==> config.mk <==
export PLATFORM = asap7
export DESIGN_NAME = seven_segment_scanner_flat
export DESIGN_NICKNAME = d
export VERILOG_FILES = /design/src/rtl/display_pkg.sv /design/src/rtl/seven_segment_scanner_if.sv /design/src/rtl/hex_to_seven_seg.sv /design/src/rtl/seven_segment_scanner.sv /design/src/flat_wrapper.sv
export SDC_FILE = /design/constraint.sdc
export NUM_CORES = 1
export LEC_CHECK = 0
export BUFFER_PORTS_ARGS = -buffer_cell BUFx2_ASAP7_75t_R
export CORE_MARGIN = 1.5
export CORE_UTILIZATION = 30
export CORNER = TC
export DETAILED_ROUTE_END_ITERATION = 10
export MAX_ROUTING_LAYER = M5
export PLACE_DENSITY = 0.47
export SYNTH_ARGS = -nofsm -noshare
export SYNTH_HDL_FRONTEND = slang
export SYNTH_HIERARCHICAL = 1
export SYNTH_MINIMUM_KEEP_SIZE = 0
export SYNTH_SLANG_ARGS = --single-unit
==> constraint.sdc <==
# times in ps, capacitances in fF
create_clock -name clk -period 380 [get_ports clk]
set_input_delay 76 -clock clk [delete_from_list [all_inputs] [get_ports clk]]
set_output_delay 76 -clock clk [all_outputs]
set_load 1 [all_outputs]
==> src/rtl/display_pkg.sv <==
// Shared definitions for the seven-segment display path.
//   NUM_DIGITS   : number of multiplexed digits on the board
//   scan_state_e : scanner slot phase (all anodes off, or digit lit)
//   hex_to_seg   : hex nibble to active-high segment pattern {g,f,e,d,c,b,a}
package display_pkg;

  localparam int unsigned NUM_DIGITS = 4;

  typedef enum logic {
    StBlank,
    StDrive
  } scan_state_e;

  function automatic logic [6:0] hex_to_seg(input logic [3:0] nibble);
    logic [6:0] seg;
    unique case (nibble)
      4'h0: seg = 7'h3F;
      4'h1: seg = 7'h06;
      4'h2: seg = 7'h5B;
      4'h3: seg = 7'h4F;
      4'h4: seg = 7'h66;
      4'h5: seg = 7'h6D;
      4'h6: seg = 7'h7D;
      4'h7: seg = 7'h07;
      4'h8: seg = 7'h7F;
      4'h9: seg = 7'h6F;
      4'hA: seg = 7'h77;
      4'hB: seg = 7'h7C;
      4'hC: seg = 7'h39;
      4'hD: seg = 7'h5E;
      4'hE: seg = 7'h79;
      default: seg = 7'h71;
    endcase
    return seg;
  endfunction

endpackage

==> src/rtl/seven_segment_scanner_if.sv <==
// Display bundle between the MMIO display register and the scanner.
//   value_n   : complemented display value (register side drives)
//   seg_n     : segment cathodes, active-low, {g,f,e,d,c,b,a}
//   dp_n      : decimal point, active-low
//   an_n      : digit anodes, active-low, bit i = digit i
//   digit_idx : slot currently being scanned
// master = register/board side, slave = scanner.
interface seven_segment_scanner_if;
  import display_pkg::*;

  logic [15:0]           value_n;
  logic [6:0]            seg_n;
  logic                  dp_n;
  logic [NUM_DIGITS-1:0] an_n;
  logic [1:0]            digit_idx;

  modport master (output value_n, input seg_n, dp_n, an_n, digit_idx);
  modport slave  (input value_n, output seg_n, dp_n, an_n, digit_idx);

endinterface

==> src/rtl/hex_to_seven_seg.sv <==
// Combinational hex digit decoder.
//   nibble : 4-bit hex value
//   seg    : active-high segment pattern {g,f,e,d,c,b,a}
module hex_to_seven_seg
  import display_pkg::*;
(
  input  logic [3:0] nibble,
  output logic [6:0] seg
);

  assign seg = hex_to_seg(nibble);

endmodule

==> src/rtl/seven_segment_scanner.sv <==
// Time-multiplexed driver for a 4-digit common-anode seven-segment display.
// Each digit slot lasts DIGIT_CYCLES clocks; the first BLANK_CYCLES of it keep
// every anode off to avoid ghosting. The displayed value is captured once per
// scan so a digit never mixes two software writes.
//   clk  : free-running board clock
//   rst  : synchronous reset, active-high
//   disp : slave side of the display bundle (value_n in, segment/anode out)
module seven_segment_scanner
  import display_pkg::*;
#(
  parameter int unsigned DIGIT_CYCLES = 50000,
  parameter int unsigned BLANK_CYCLES = 500,
  parameter bit          LZ_BLANK     = 1'b0
) (
  input  logic                    clk,
  input  logic                    rst,
  seven_segment_scanner_if.slave  disp
);

  localparam int unsigned CW = (DIGIT_CYCLES > 2) ? $clog2(DIGIT_CYCLES) : 1;
  localparam logic [CW-1:0] CntMax   = CW'(DIGIT_CYCLES - 1);
  localparam logic [CW-1:0] BlankCnt = CW'(BLANK_CYCLES);

  logic [CW-1:0]         cnt_q, cnt_d;
  logic [1:0]            idx_q, idx_d;
  scan_state_e           state_q, state_d;
  logic [15:0]           snap_q;
  logic [NUM_DIGITS-1:0] an_q;
  logic [6:0]            seg_q;
  logic                  wrap;
  logic [3:0]            nibble;
  logic [6:0]            seg_on;
  logic                  suppress;

  hex_to_seven_seg u_dec (
    .nibble (nibble),
    .seg    (seg_on)
  );

  always_comb begin
    wrap  = (cnt_q == CntMax);
    cnt_d = wrap ? '0 : cnt_q + 1'b1;
    idx_d = wrap ? idx_q + 2'd1 : idx_q;

    state_d = state_q;
    if (wrap) begin
      state_d = StBlank;
    end else if (state_q == StBlank && cnt_d == BlankCnt) begin
      state_d = StDrive;
    end

    // DRIVE never starts on a wrap, so the current index is the one lit next.
    nibble   = 4'h0;
    suppress = 1'b0;
    unique case (idx_q)
      2'd0: begin
        nibble   = snap_q[3:0];
        suppress = 1'b0;
      end
      2'd1: begin
        nibble   = snap_q[7:4];
        suppress = (snap_q[15:4] == 12'h000);
      end
      2'd2: begin
        nibble   = snap_q[11:8];
        suppress = (snap_q[15:8] == 8'h00);
      end
      default: begin
        nibble   = snap_q[15:12];
        suppress = (snap_q[15:12] == 4'h0);
      end
    endcase
    suppress = suppress & LZ_BLANK;
  end

  // Outputs are computed from the next state so they change on the same edge
  // as the counter and state.
  always_ff @(posedge clk) begin
    if (rst) begin
      cnt_q   <= '0;
      idx_q   <= 2'd0;
      state_q <= StBlank;
      snap_q  <= 16'h0000;
      an_q    <= '1;
      seg_q   <= 7'h7F;
    end else begin
      cnt_q   <= cnt_d;
      idx_q   <= idx_d;
      state_q <= state_d;
      if (cnt_q == '0 && idx_q == 2'd0) begin
        snap_q <= ~disp.value_n;
      end
      if (state_d == StDrive && !suppress) begin
        an_q  <= ~(NUM_DIGITS'(1) << idx_q);
        seg_q <= ~seg_on;
      end else begin
        an_q  <= '1;
        seg_q <= 7'h7F;
      end
    end
  end

  assign disp.an_n      = an_q;
  assign disp.seg_n     = seg_q;
  assign disp.dp_n      = 1'b1;
  assign disp.digit_idx = idx_q;

endmodule

==> src/flat_wrapper.sv <==
// flat-port wrapper written by rule: the top's interface ports become plain ports
module seven_segment_scanner_flat import display_pkg::*;
#(
  parameter int unsigned DIGIT_CYCLES = 50000,
  parameter int unsigned BLANK_CYCLES = 500,
  parameter bit          LZ_BLANK     = 1'b0
)
  (clk, rst, disp_value_n, disp_seg_n, disp_dp_n, disp_an_n, disp_digit_idx);
  seven_segment_scanner_if disp_i ();
  input  logic clk;
  input  logic rst;
  input wire logic [$bits(disp_i.value_n)-1:0] disp_value_n;
  output wire logic [$bits(disp_i.seg_n)-1:0] disp_seg_n;
  output wire logic [$bits(disp_i.dp_n)-1:0] disp_dp_n;
  output wire logic [$bits(disp_i.an_n)-1:0] disp_an_n;
  output wire logic [$bits(disp_i.digit_idx)-1:0] disp_digit_idx;
  assign disp_i.value_n = disp_value_n;
  assign disp_seg_n = disp_i.seg_n;
  assign disp_dp_n = disp_i.dp_n;
  assign disp_an_n = disp_i.an_n;
  assign disp_digit_idx = disp_i.digit_idx;
  seven_segment_scanner #(.DIGIT_CYCLES(DIGIT_CYCLES), .BLANK_CYCLES(BLANK_CYCLES), .LZ_BLANK(LZ_BLANK)) u_core (.clk(clk), .rst(rst), .disp(disp_i));
endmodule
==> asap7_excerpts/config.mk <==
# Some lines of asap7/config.mk
# The design's config.mk overrides what is set with ?=.
export DONT_USE_CELLS          = *x1p*_ASAP7* *xp*_ASAP7*
export DONT_USE_CELLS          += SDF* ICG*
export IO_PLACER_H             ?= M4
export IO_PLACER_V             ?= M5
export MIN_ROUTING_LAYER       ?= M2
export MIN_CLK_ROUTING_LAYER   ?= M4
export MAX_ROUTING_LAYER       ?= M7
==> asap7_excerpts/tech.lef <==
# Some lines of asap7/lef/asap7_tech_1x_201209.lef
LAYER M1
  TYPE ROUTING ;
  DIRECTION VERTICAL ;
  PITCH 0.036 ;
  WIDTH 0.018 ;
END M1
LAYER M2
  TYPE ROUTING ;
  DIRECTION HORIZONTAL ;
  WIDTH 0.018 ;
  PITCH 0.045 0.036 ;
END M2
LAYER M3
  TYPE ROUTING ;
  DIRECTION VERTICAL ;
  PITCH 0.036 ;
  WIDTH 0.018 ;
END M3
LAYER M4
  TYPE ROUTING ;
  DIRECTION HORIZONTAL ;
  PITCH 0.048 ;
  WIDTH 0.024 ;
END M4
LAYER M5
  TYPE ROUTING ;
  DIRECTION VERTICAL ;
  PITCH 0.048 ;
  WIDTH 0.024 ;
END M5
LAYER M6
  TYPE ROUTING ;
  DIRECTION HORIZONTAL ;
  PITCH 0.064 ;
  WIDTH 0.032 ;
END M6
LAYER M7
  TYPE ROUTING ;
  DIRECTION VERTICAL ;
  PITCH 0.064 ;
  WIDTH 0.032 ;
  TYPE ROUTING ;
  DIRECTION VERTICAL ;
END M7
# Some lines of asap7/lef/asap7sc7p5t_28_R_1x_220121a.lef
SITE asap7sc7p5t
  CLASS CORE ;
  SIZE 0.054 BY 0.270 ;
END asap7sc7p5t
==> asap7_excerpts/setRC.tcl <==
# Some lines of asap7/setRC.tcl
# Resistance in kohm and capacitance in fF, per um of wire. Final timing uses extracted values instead.
set_layer_rc -layer M2 -resistance 4.62311E-02 -capacitance 1.84542E-01
set_layer_rc -layer M3 -resistance 3.63251E-02 -capacitance 1.53955E-01
set_layer_rc -layer M4 -resistance 2.03083E-02 -capacitance 1.89434E-01
set_layer_rc -layer M5 -resistance 1.93005E-02 -capacitance 1.71593E-01
set_layer_rc -layer M6 -resistance 1.18619E-02 -capacitance 1.76146E-01
set_layer_rc -layer M7 -resistance 1.25311E-02 -capacitance 1.47030E-01
set_wire_rc -signal -resistance 3.23151E-02 -capacitance 1.73323E-01
set_wire_rc -clock -resistance 5.13971E-02 -capacitance 1.44549E-01
==> asap7_excerpts/cells.lib <==
/* Excerpt of the cell library that the flow read, with its values unchanged. Cells: for some kinds
   of gate, the type with the most instances after synthesis (run 1). Some cells of the worst setup
   path after layout (run 1) are included. Some of that path's arcs have their delay table, in full.
   Further tables are examples, with their first few index points only. All files have the units and
   conditions of the first. Everything else is left out. */
/* asap7/lib/NLDM/asap7sc7p5t_INVBUF_RVT_TT_nldm_220122.lib.gz */
library (asap7sc7p5t_INVBUF_RVT_TT_nldm_211120) {
  delay_model : table_lookup;
  capacitive_load_unit (1,ff);
  leakage_power_unit : "1pW";
  time_unit : "1ps";
  voltage_unit : "1V";
  input_threshold_pct_fall : 50;
  input_threshold_pct_rise : 50;
  nom_temperature : 25;
  nom_voltage : 0.7;
  output_threshold_pct_fall : 50;
  output_threshold_pct_rise : 50;
  slew_lower_threshold_pct_fall : 10;
  slew_lower_threshold_pct_rise : 10;
  slew_upper_threshold_pct_fall : 90;
  slew_upper_threshold_pct_rise : 90;
  operating_conditions (PVT_0P7V_25C) {
    process : 1;
    temperature : 25;
    voltage : 0.7;
  }
  cell (INVx1_ASAP7_75t_R) {
    area : 0.04374;
    leakage_power () {
      value : 51.1588;
    }
    pin (Y) {
      direction : output;
      function : "!A";
      max_capacitance : 46.08;
    }
    pin (A) {
      direction : input;
      capacitance : 0.619928;
    }
  }
}
/* asap7/lib/NLDM/asap7sc7p5t_SEQ_RVT_TT_nldm_220123.lib */
library (asap7sc7p5t_SEQ_RVT_TT_nldm_220123) {
  power_lut_template (passive_power_template_7x1) {
    variable_1 : input_transition_time;
  }
  cell (DFFHQNx1_ASAP7_75t_R) {
    area : 0.2916;
    leakage_power () {
      value : 229.737;
    }
    pin (QN) {
      direction : output;
      function : "IQN";
      max_capacitance : 46.08;
    }
    pin (CLK) {
      direction : input;
      capacitance : 0.474736;
      internal_power () {
        when : "(!D * !QN)";
        fall_power (passive_power_template_7x1) {
          index_1 ("5, 10");
          values ( \
            "0.573837, 0.570405" \
          );
        }
      }
    }
    pin (D) {
      direction : input;
      capacitance : 0.558822;
    }
    ff (IQN,IQNN) {
      clocked_on : "CLK";
      next_state : "!D";
    }
  }
}
/* asap7/lib/NLDM/asap7sc7p5t_SIMPLE_RVT_TT_nldm_211120.lib.gz */
library (asap7sc7p5t_SIMPLE_RVT_TT_nldm_211120) {
  lu_table_template (delay_template_7x7_x1) {
    variable_1 : input_net_transition;
    variable_2 : total_output_net_capacitance;
  }
  power_lut_template (power_template_7x7_x1) {
    variable_1 : input_transition_time;
    variable_2 : total_output_net_capacitance;
  }
  cell (NAND2x1_ASAP7_75t_R) {
    area : 0.08748;
    leakage_power () {
      value : 91.2355;
    }
    pin (Y) {
      direction : output;
      function : "(!A) + (!B)";
      max_capacitance : 46.08;
      internal_power () {
        related_pin : "B";
        rise_power (power_template_7x7_x1) {
          index_1 ("5, 10");
          index_2 ("0.72, 1.44, 2.88");
          values ( \
            "0.193895, 0.201608, 0.207855", \
            "0.186267, 0.19231, 0.1993" \
          );
        }
      }
    }
    pin (A) {
      direction : input;
      capacitance : 0.990183;
    }
    pin (B) {
      direction : input;
      capacitance : 0.990331;
    }
  }
  cell (NAND3x2_ASAP7_75t_R) {
    area : 0.2916;
    pin (Y) {
      direction : output;
      function : "(!A) + (!B) + (!C)";
      max_capacitance : 92.16;
      timing () {
        related_pin : "B";
        timing_sense : negative_unate;
        timing_type : combinational;
        cell_rise (delay_template_7x7_x1) {
          index_1 ("5, 10, 20, 40, 80, 160, 320");
          index_2 ("1.44, 2.88, 5.76, 11.52, 23.04, 46.08, 92.16");
          values ( \
            "12.5566, 15.6118, 21.5359, 33.1688, 56.2466, 102.274, 194.247", \
            "14.2226, 17.2823, 23.2594, 34.9479, 57.9799, 104.003, 195.996", \
            "17.7702, 20.8976, 26.8154, 38.4774, 61.6238, 107.719, 199.506", \
            "23.8288, 27.7696, 34.2778, 45.954, 69.0456, 115.086, 206.636", \
            "32.7911, 37.8482, 46.7584, 60.8962, 84.2731, 129.578, 221.84", \
            "45.7105, 52.463, 64.6676, 83.5787, 113.244, 160.205, 251.754", \
            "65.3356, 74.6282, 90.7735, 115.779, 157.229, 218.026, 312.83" \
          );
        }
      }
    }
    pin (A) {
      direction : input;
      capacitance : 2.64384;
    }
    pin (B) {
      direction : input;
      capacitance : 2.58437;
    }
    pin (C) {
      direction : input;
      capacitance : 2.38467;
    }
  }
  cell (OR5x1_ASAP7_75t_R) {
    area : 0.11664;
    pin (Y) {
      direction : output;
      function : "(A) + (B) + (C) + (D) + (E)";
      max_capacitance : 46.08;
      timing () {
        related_pin : "E";
        timing_sense : positive_unate;
        timing_type : combinational;
        cell_fall (delay_template_7x7_x1) {
          index_1 ("5, 10, 20, 40, 80, 160, 320");
          index_2 ("0.72, 1.44, 2.88, 5.76, 11.52, 23.04, 46.08");
          values ( \
            "45.4282, 49.9858, 57.2298, 69.0952, 89.6148, 127.793, 202.651", \
            "46.5301, 51.051, 58.3369, 70.1981, 90.7104, 128.885, 203.747", \
            "48.4148, 52.9409, 60.2208, 72.0801, 92.6114, 130.787, 205.631", \
            "51.6454, 56.1852, 63.4548, 75.3126, 95.836, 134.026, 208.878", \
            "56.4926, 61.1164, 68.4875, 80.4544, 101.062, 139.182, 214.048", \
            "62.7173, 67.5539, 75.1443, 87.3886, 108.389, 146.953, 221.826", \
            "71.0968, 76.2651, 84.3625, 97.1768, 118.579, 157.382, 232.573" \
          );
        }
      }
    }
    pin (A) {
      direction : input;
      capacitance : 0.516661;
    }
    pin (B) {
      direction : input;
      capacitance : 0.469667;
    }
    pin (C) {
      direction : input;
      capacitance : 0.468006;
    }
    pin (D) {
      direction : input;
      capacitance : 0.468636;
    }
    pin (E) {
      direction : input;
      capacitance : 0.505944;
    }
  }
}
The excerpt's cells in the synthesized netlist (run 1) --
Cells by type:
- DFFHQNx1 | count 46, area 13.414 um^2
- INVx1 | count 35, area 1.531 um^2
- NAND2x1 | count 30, area 2.624 um^2
- NAND3x2 | count 6, area 1.750 um^2
- OR5x1 | count 2, area 0.233 um^2
- types not in the excerpt (30) | count 154, area 16.373 um^2
- all cells | count 273, area 35.925 um^2

Cell delays on the worst setup path of the routed design (run 1) --
Loads are pin plus wire capacitance. Wire resistance can move a delay away from a plain table lookup.
Launch: path kind register to register, clock arrival at the launching flip-flop 56.7 ps
Arcs:
- DFFHQNx1 | pins CLK->QN, edges rise->fall, wire delay to the input 0.0 ps, slew at the input 25.1 ps, fanout 4, load 2.97 fF, arc delay 65.7 ps, output arrival 122.5 ps
- OR5x1 | pins E->Y, edges fall->fall, wire delay to the input 0.2 ps, slew at the input 35.9 ps, fanout 8, load 6.80 fF, arc delay 77.9 ps, output arrival 200.5 ps
- OR3x1 | pins B->Y, edges fall->fall, wire delay to the input 0.9 ps, slew at the input 59.8 ps, fanout 6, load 5.77 fF, arc delay 58.7 ps, output arrival 260.2 ps
- XNOR2x1 | pins B->Y, edges fall->fall, wire delay to the input 0.7 ps, slew at the input 48.0 ps, fanout 2, load 1.76 fF, arc delay 33.5 ps, output arrival 294.4 ps
- AND5x1 | pins C->Y, edges fall->fall, wire delay to the input 0.2 ps, slew at the input 23.3 ps, fanout 1, load 1.34 fF, arc delay 29.6 ps, output arrival 324.2 ps
- AO31x2 | pins A2->Y, edges fall->fall, wire delay to the input 0.1 ps, slew at the input 13.4 ps, fanout 2, load 1.81 fF, arc delay 22.1 ps, output arrival 346.5 ps
- BUFx6f | pins A->Y, edges fall->fall, wire delay to the input 0.2 ps, slew at the input 10.7 ps, fanout 11, load 24.45 fF, arc delay 30.0 ps, output arrival 376.7 ps
- NAND3x2 | pins B->Y, edges fall->rise, wire delay to the input 3.6 ps, slew at the input 36.7 ps, fanout 1, load 0.80 fF, arc delay 21.1 ps, output arrival 401.4 ps
At the end point: data arrival time 401.5 ps, required time 422.8 ps, path slack 21.3 ps

==> reports/qor.csv, run 1 <==
metric,value,unit
Worst Clk Skew,4.089,ps
Multi-input gate area,18.76,sq um
Cell Rows,40,
Flop pwr share,0.519,
Switching Fraction,0.2752,
global route overflow,0,
vias in the first global route,2180,
first-pass GRT wire length,1.053,mm
Reg area,13.41,sq um
M4 routed WL,38,microns
Area Growth Syn to Fin,12.74,%
pwr dens,7449,nW/um^2
Tcrit/Tclk final,0.9439,
M3 WL,273,microns
"Clk Latency, worst-skew pair",59,ps
DR WL/cell,1.630,microns
"Hold Violations, Final",0,
Adder-Cell Fraction of Synth Area,0.003653,
Worst R2R Path Depth,7,
Simple-Gate Fraction of Synth Area,0.3393,
startpoint types,flip-flop,
Critical Path End Type,flip-flop,
XOR/XNOR Fraction of Synth Area,0.02273,
Fmax,2788,MHz
Post-synth ARST share,0,
Hold Crit Depth,2,
Die X,13.94,microns
largest family of logic cells by synthesized area,simple AND/OR/NAND/NOR gates,
Mapped Nets,291,
vias post-DR,2264,
critical path type,flip-flop to flip-flop,
Setup Total Neg Slack,0,ps
compound-cell area share of the yosys netlist,0.1567,
Port Buffers,30,
Yosys warnings,34,
Post-Synthesis Cells,273,
leak pwr,35.74,nW
post-route ant nets,0,
Antenna Cells,0,
Yosys top cell area share,0.3734,
DRC viols,0,
CP Data Required Time,423,ps
Clock power frac,0.281,
Final HPWL DP,475.4,microns
drt pass-1 iters,3,
Tmin final,358.7,ps
max-slew violation count,0,
Worst slew margin,0.6264,
Reg-to-Reg Start,u_core/cnt_q[4],
Gate power share,0.200,
maximum root-to-sink buffer count,2,
Num CTS Buffers,5,
CP arrival,401,ps
most frequent cells in the layout,"46 x DFFHQNx1, 35 x INVx1, 30 x BUFx2, 30 x NAND2x1, 27 x OA211x2",
CTS tree,done,
wire length on M2,300,microns
Mapped Area,35.93,sq um
hold path startpoint,rst,
Layout Nets,321,
worst hold slack,31.98,ps
die span in y,13.94,microns
post_cts resized,0,
Worst-Margin Slew,119.5,ps
hold buffer count at CTS,0,
register area share after synthesis,0.3734,
Clock transition at path regs,25,ps
core area,117.8,sq um
post-CTS setup buffer count,0,
Peak VDD IR,1.988,mV
clock root buffer,BUFx4,
Crit. Startpoint,u_core/cnt_q[4],
"Distinct cells, synth",35,
"FF+latch count, synth",46,
"most common cell after layout, fill and taps aside",DFFHQNx1,
worst hold path type,input pin to flip-flop,
WL final,626,microns
via/cell ratio,5.896,
Main synth FF type,DFFHQNx1,
status,"complete, no violations",
GRT Resource Usage Total,0.05334,
max_cap viols,0,
P_int,218.7,uW
GPL Wtd Cong,0.5549,
final setup vio count,0,
TritonCTS Sinks,46,
Synth area leaders,"DFFHQNx1 37%, OA211x2 8.8%, NAND2x1 7.3%",
# H-tree levels,2,
# IOs,32,
initial core utilization,0.3050,
largest area contributor in the netlist,DFFHQNx1,
Psw,83.02,uW
unrepaired setup endpoints after global routing,false,
share of layout cells above drive strength 1,0.3783,
die area,194.4,sq um
Initial DRC Count,135,
Synth Area per Inst,0.1316,sq um
fill count,573,
crit path max fanout,11,
largest net degree at the start of global routing,28,
[per-layer routing]
layer,up-vias,GRT usage,share of wire
M6,0,-,0
M4,16,0.01646,0.061
M1,977,-,-
M5,0,0.008975,0.021
M7,-,-,0
M2,1190,0.1038,0.48
M3,81,0.07156,0.44
[cells in the mapped netlist, types with 8 or more instances]
cell type,n
BUFx2,11
DFFHQNx1,46
OR4x1,11
INVx1,35
OR3x1,11
NAND2x1,30
OAI21x1,9
OA211x2,27
AND2x2,8
AND3x1,19
[logic make-up after synthesis]
group,count (synthesis)
AO/OA/AOI/OAI,49
XOR/XNOR,5
adder cells (fa/ha/maj),1
buffers and inverters,57
flip-flops,46
other,1
AND/OR/NAND/NOR,114
[final cells by class]
| class | instances | area share |
|---|---|---|
| flip-flops and latches | 46 | 0.3312 |
| tie cells | 1 | 0.001080 |
| clock buffers | 8 | 0.02124 |
| well taps | 80 | 0.05760 |
| repair buffers | 43 | 0.08495 |
| multi-input cells | 169 | 0.4633 |
| inverters | 37 | 0.04068 |
[state kept, by name, summed over array words and instances, names as in the netlist]
signal,flops
u_core/disp.seg_n,7
u_core/cnt_q,16
u_core/snap_q,16
u_core/disp.digit_idx,2
u_core/disp.an_n,4
u_core/state_q,1
[power by group through the flow]
stage	registers [mW]	logic, mW	clock network [mW]
2_1_floorplan	0.163	0.0558	0
3_3_place_gp	0.163	0.0610	0
3_5_place_dp	0.163	0.0608	0
4_1_cts	0.157	0.0611	0.0867
5_1_grt	0.157	0.0644	0.0914
6_report	0.157	0.0604	0.0846
[final timing paths]
check | endpoint | slack, ps
worst max-delay path | u_core/disp.seg_n[5] | 21
worst min-delay path | u_core/cnt_q[10] | 32
worst max register to register | u_core/disp.seg_n[5] | 21
worst min register to register | u_core/cnt_q[4] | 73
[per-stage QoR]
stage	instance area [sq um]	setup WS (ps)	total power [mW]	utilization	instances
detailed placement	39.64	28.02	0.2237	0.3365	376
finish	40.50	21.33	0.3017	0.3438	384
global route	40.50	9.427	0.3129	0.3438	384
global placement	39.64	32.93	0.2240	0.3365	376
floorplan	35.93	47.23	0.2183	-	273
CTS	40.50	21.60	0.3046	0.3438	384
[critical path: stages (launching register included)]
cell and delay [ps]:
DFFHQNx1 66, OR5x1 78, OR3x1 59, XNOR2x1 34, AND5x1 30, AO31x2 22
BUFx6f 30, NAND3x2 21
Note: power is estimated with default switching activity, not from simulation.
==> run 2, diff against run 1 <==
--- a/config.mk
+++ b/config.mk
@@ -11,7 +11,7 @@
 export CORNER = TC
 export DETAILED_ROUTE_END_ITERATION = 10
 export MAX_ROUTING_LAYER = M5
-export PLACE_DENSITY = 0.47
+export PLACE_DENSITY = 0.56
 export SYNTH_ARGS = -nofsm -noshare
 export SYNTH_HDL_FRONTEND = slang
 export SYNTH_HIERARCHICAL = 1
==> run 2 against run 1 <==
Effect of this change: clock skew hardly changed; critical endpoint is now u_core/disp.seg_n[0]; die area is the same; non-clock buffer count stayed put; clock-buffer cell count is the same; sequential cell count unchanged; setup slack gained 9.6 ps; register-to-register slack gained 9.6 ps; cell area increased by 0.86%; final cell count unchanged; critical path depth did not move.
==> reports/qor.csv, run 2 (same netlist as run 1, synthesis figures left out) <==
metric,value,unit,change
status,"complete, no violations",,unchanged
fill count,554,,was 573
GRT Resource Usage Total,0.04854,,was 0.05334
first-pass GRT wire length,963,microns,was 1.053 mm
Area Growth Syn to Fin,13.72,%,was 12.74%
post_cts resized,0,,unchanged
Cell Rows,40,,unchanged
Multi-input gate area,18.76,sq um,unchanged
# H-tree levels,2,,unchanged
Critical Path End Type,flip-flop,,unchanged
"Hold Violations, Final",0,,unchanged
hold buffer count at CTS,0,,unchanged
CP arrival,392,ps,was 401 ps
Reg area,13.41,sq um,unchanged
startpoint types,flip-flop,,unchanged
clock root buffer,BUFx4,,unchanged
worst hold path type,input pin to flip-flop,,unchanged
max-slew violation count,0,,unchanged
"Clk Latency, worst-skew pair",58,ps,was 59 ps
Final HPWL DP,447.5,microns,was 475.4 microns
TritonCTS Sinks,46,,unchanged
Die X,13.94,microns,unchanged
Fmax,2864,MHz,was 2788 MHz
die area,194.4,sq um,unchanged
CP Data Required Time,422,ps,was 423 ps
leak pwr,36.28,nW,was 35.74 nW
via/cell ratio,5.940,,was 5.896
max_cap viols,0,,unchanged
GPL Wtd Cong,0.5843,,was 0.5549
Worst Clk Skew,4.081,ps,was 4.089 ps
core area,117.8,sq um,unchanged
initial core utilization,0.3050,,unchanged
vias in the first global route,2210,,was 2180
share of layout cells above drive strength 1,0.3783,,unchanged
Peak VDD IR,2.304,mV,was 1.988 mV
pwr dens,8094,nW/um^2,was 7449 nW/um^2
"most common cell after layout, fill and taps aside",DFFHQNx1,,unchanged
Tot Pwr,330.7,uW,was 301.7 uW
Worst slew margin,0.6285,,was 0.6264
post-route ant nets,0,,unchanged
global route overflow,0,,unchanged
Initial DRC Count,58,,was 135
drt pass-1 iters,3,,unchanged
Antenna Cells,0,,unchanged
post-CTS setup buffer count,0,,unchanged
DRC viols,0,,unchanged
Port Buffers,30,,unchanged
Clock transition at path regs,27,ps,was 25 ps
Worst-Margin Slew,118.9,ps,was 119.5 ps
largest net degree at the start of global routing,28,,unchanged
# IOs,32,,unchanged
Layout Nets,321,,unchanged
Num CTS Buffers,5,,unchanged
critical path type,flip-flop to flip-flop,,unchanged
vias post-DR,2281,,was 2264
CTS tree,done,,unchanged
final setup vio count,0,,unchanged
WL final,587,microns,was 626 microns
DR WL/cell,1.529,microns,was 1.630 microns
die span in y,13.94,microns,unchanged
Tmin final,349.1,ps,was 358.7 ps
unrepaired setup endpoints after global routing,false,,unchanged
most frequent cells in the layout,"46 x DFFHQNx1, 35 x INVx1, 30 x BUFx2, 30 x NAND2x1, 27 x OA211x2",,unchanged
Setup Total Neg Slack,0,ps,unchanged
maximum root-to-sink buffer count,2,,unchanged
crit path max fanout,11,,unchanged
Tcrit/Tclk final,0.9187,,was 0.9439
fin util,0.3468,,was 0.3438
==> run 2: cell count changes in the layout (fill, tap and decap cells not counted) <==
cell	before	now
BUFx24	0	1
BUFx6f	2	1
BUFx4f	3	1
BUFx3	11	12
BUFx10	0	1
==> run 2: cell type report <==
type,instances,share of cell area
Clock buffer,8,0.03105
Multi-Input combinational cell,169,0.4593
Sequential cell,46,0.3283
Inverter,37,0.04033
Tie cell,1,0.001071
Tap cell,80,0.05710
Timing Repair Buffer,43,0.08280
==> run 2: worst paths after layout <==
path	from	endpoint	slack, ps	cells after the start
min	rst	u_core/cnt_q[10]	31	2
max	u_core/cnt_q[4]	u_core/disp.seg_n[0]	31	7
max reg2reg	u_core/cnt_q[4]	u_core/disp.seg_n[0]	31	7
min reg2reg	u_core/cnt_q[4]	u_core/cnt_q[4]	74	2
==> run 2: report_power, final <==
part,switching (mW),internal [mW]
clock network,0.0480,0.0658
logic,0.0320,0.0282
registers,0.00449,0.152
==> run 2: stage by stage <==
step / instances / area, sq um / hold WS, ps / setup slack, ps
6_report: 384 / 40.85 / 30.99 / 30.89
5_1_grt: 384 / 40.85 / 29.58 / 20.66
4_1_cts: 384 / 40.85 / 30.11 / 31.35
3_5_place_dp: 376 / 39.58 / 74.13 / 37.93
3_3_place_gp: 376 / 39.58 / 71.76 / 40.23
2_1_floorplan: 273 / 35.93 / 69.89 / 47.23
==> run 2: metal layers <==
layer	GRT usage	wire length, microns	vias up	share of wire
M5	0.01440	20	0	0.034
M6	-	0	0	0
M2	0.08920	275	1211	0.47
M3	0.06955	264	76	0.45
M7	-	0	-	0
M4	0.008943	27	15	0.046
M1	-	-	979	-
==> run 2: critical path, cell delays in order (launching register included) <==
cell and delay (ps):
DFFHQNx1 67, OR5x1 71, OR3x1 56, XNOR2x1 33, AND5x1 30, AO31x2 22
BUFx6f 30, NAND3x2 20
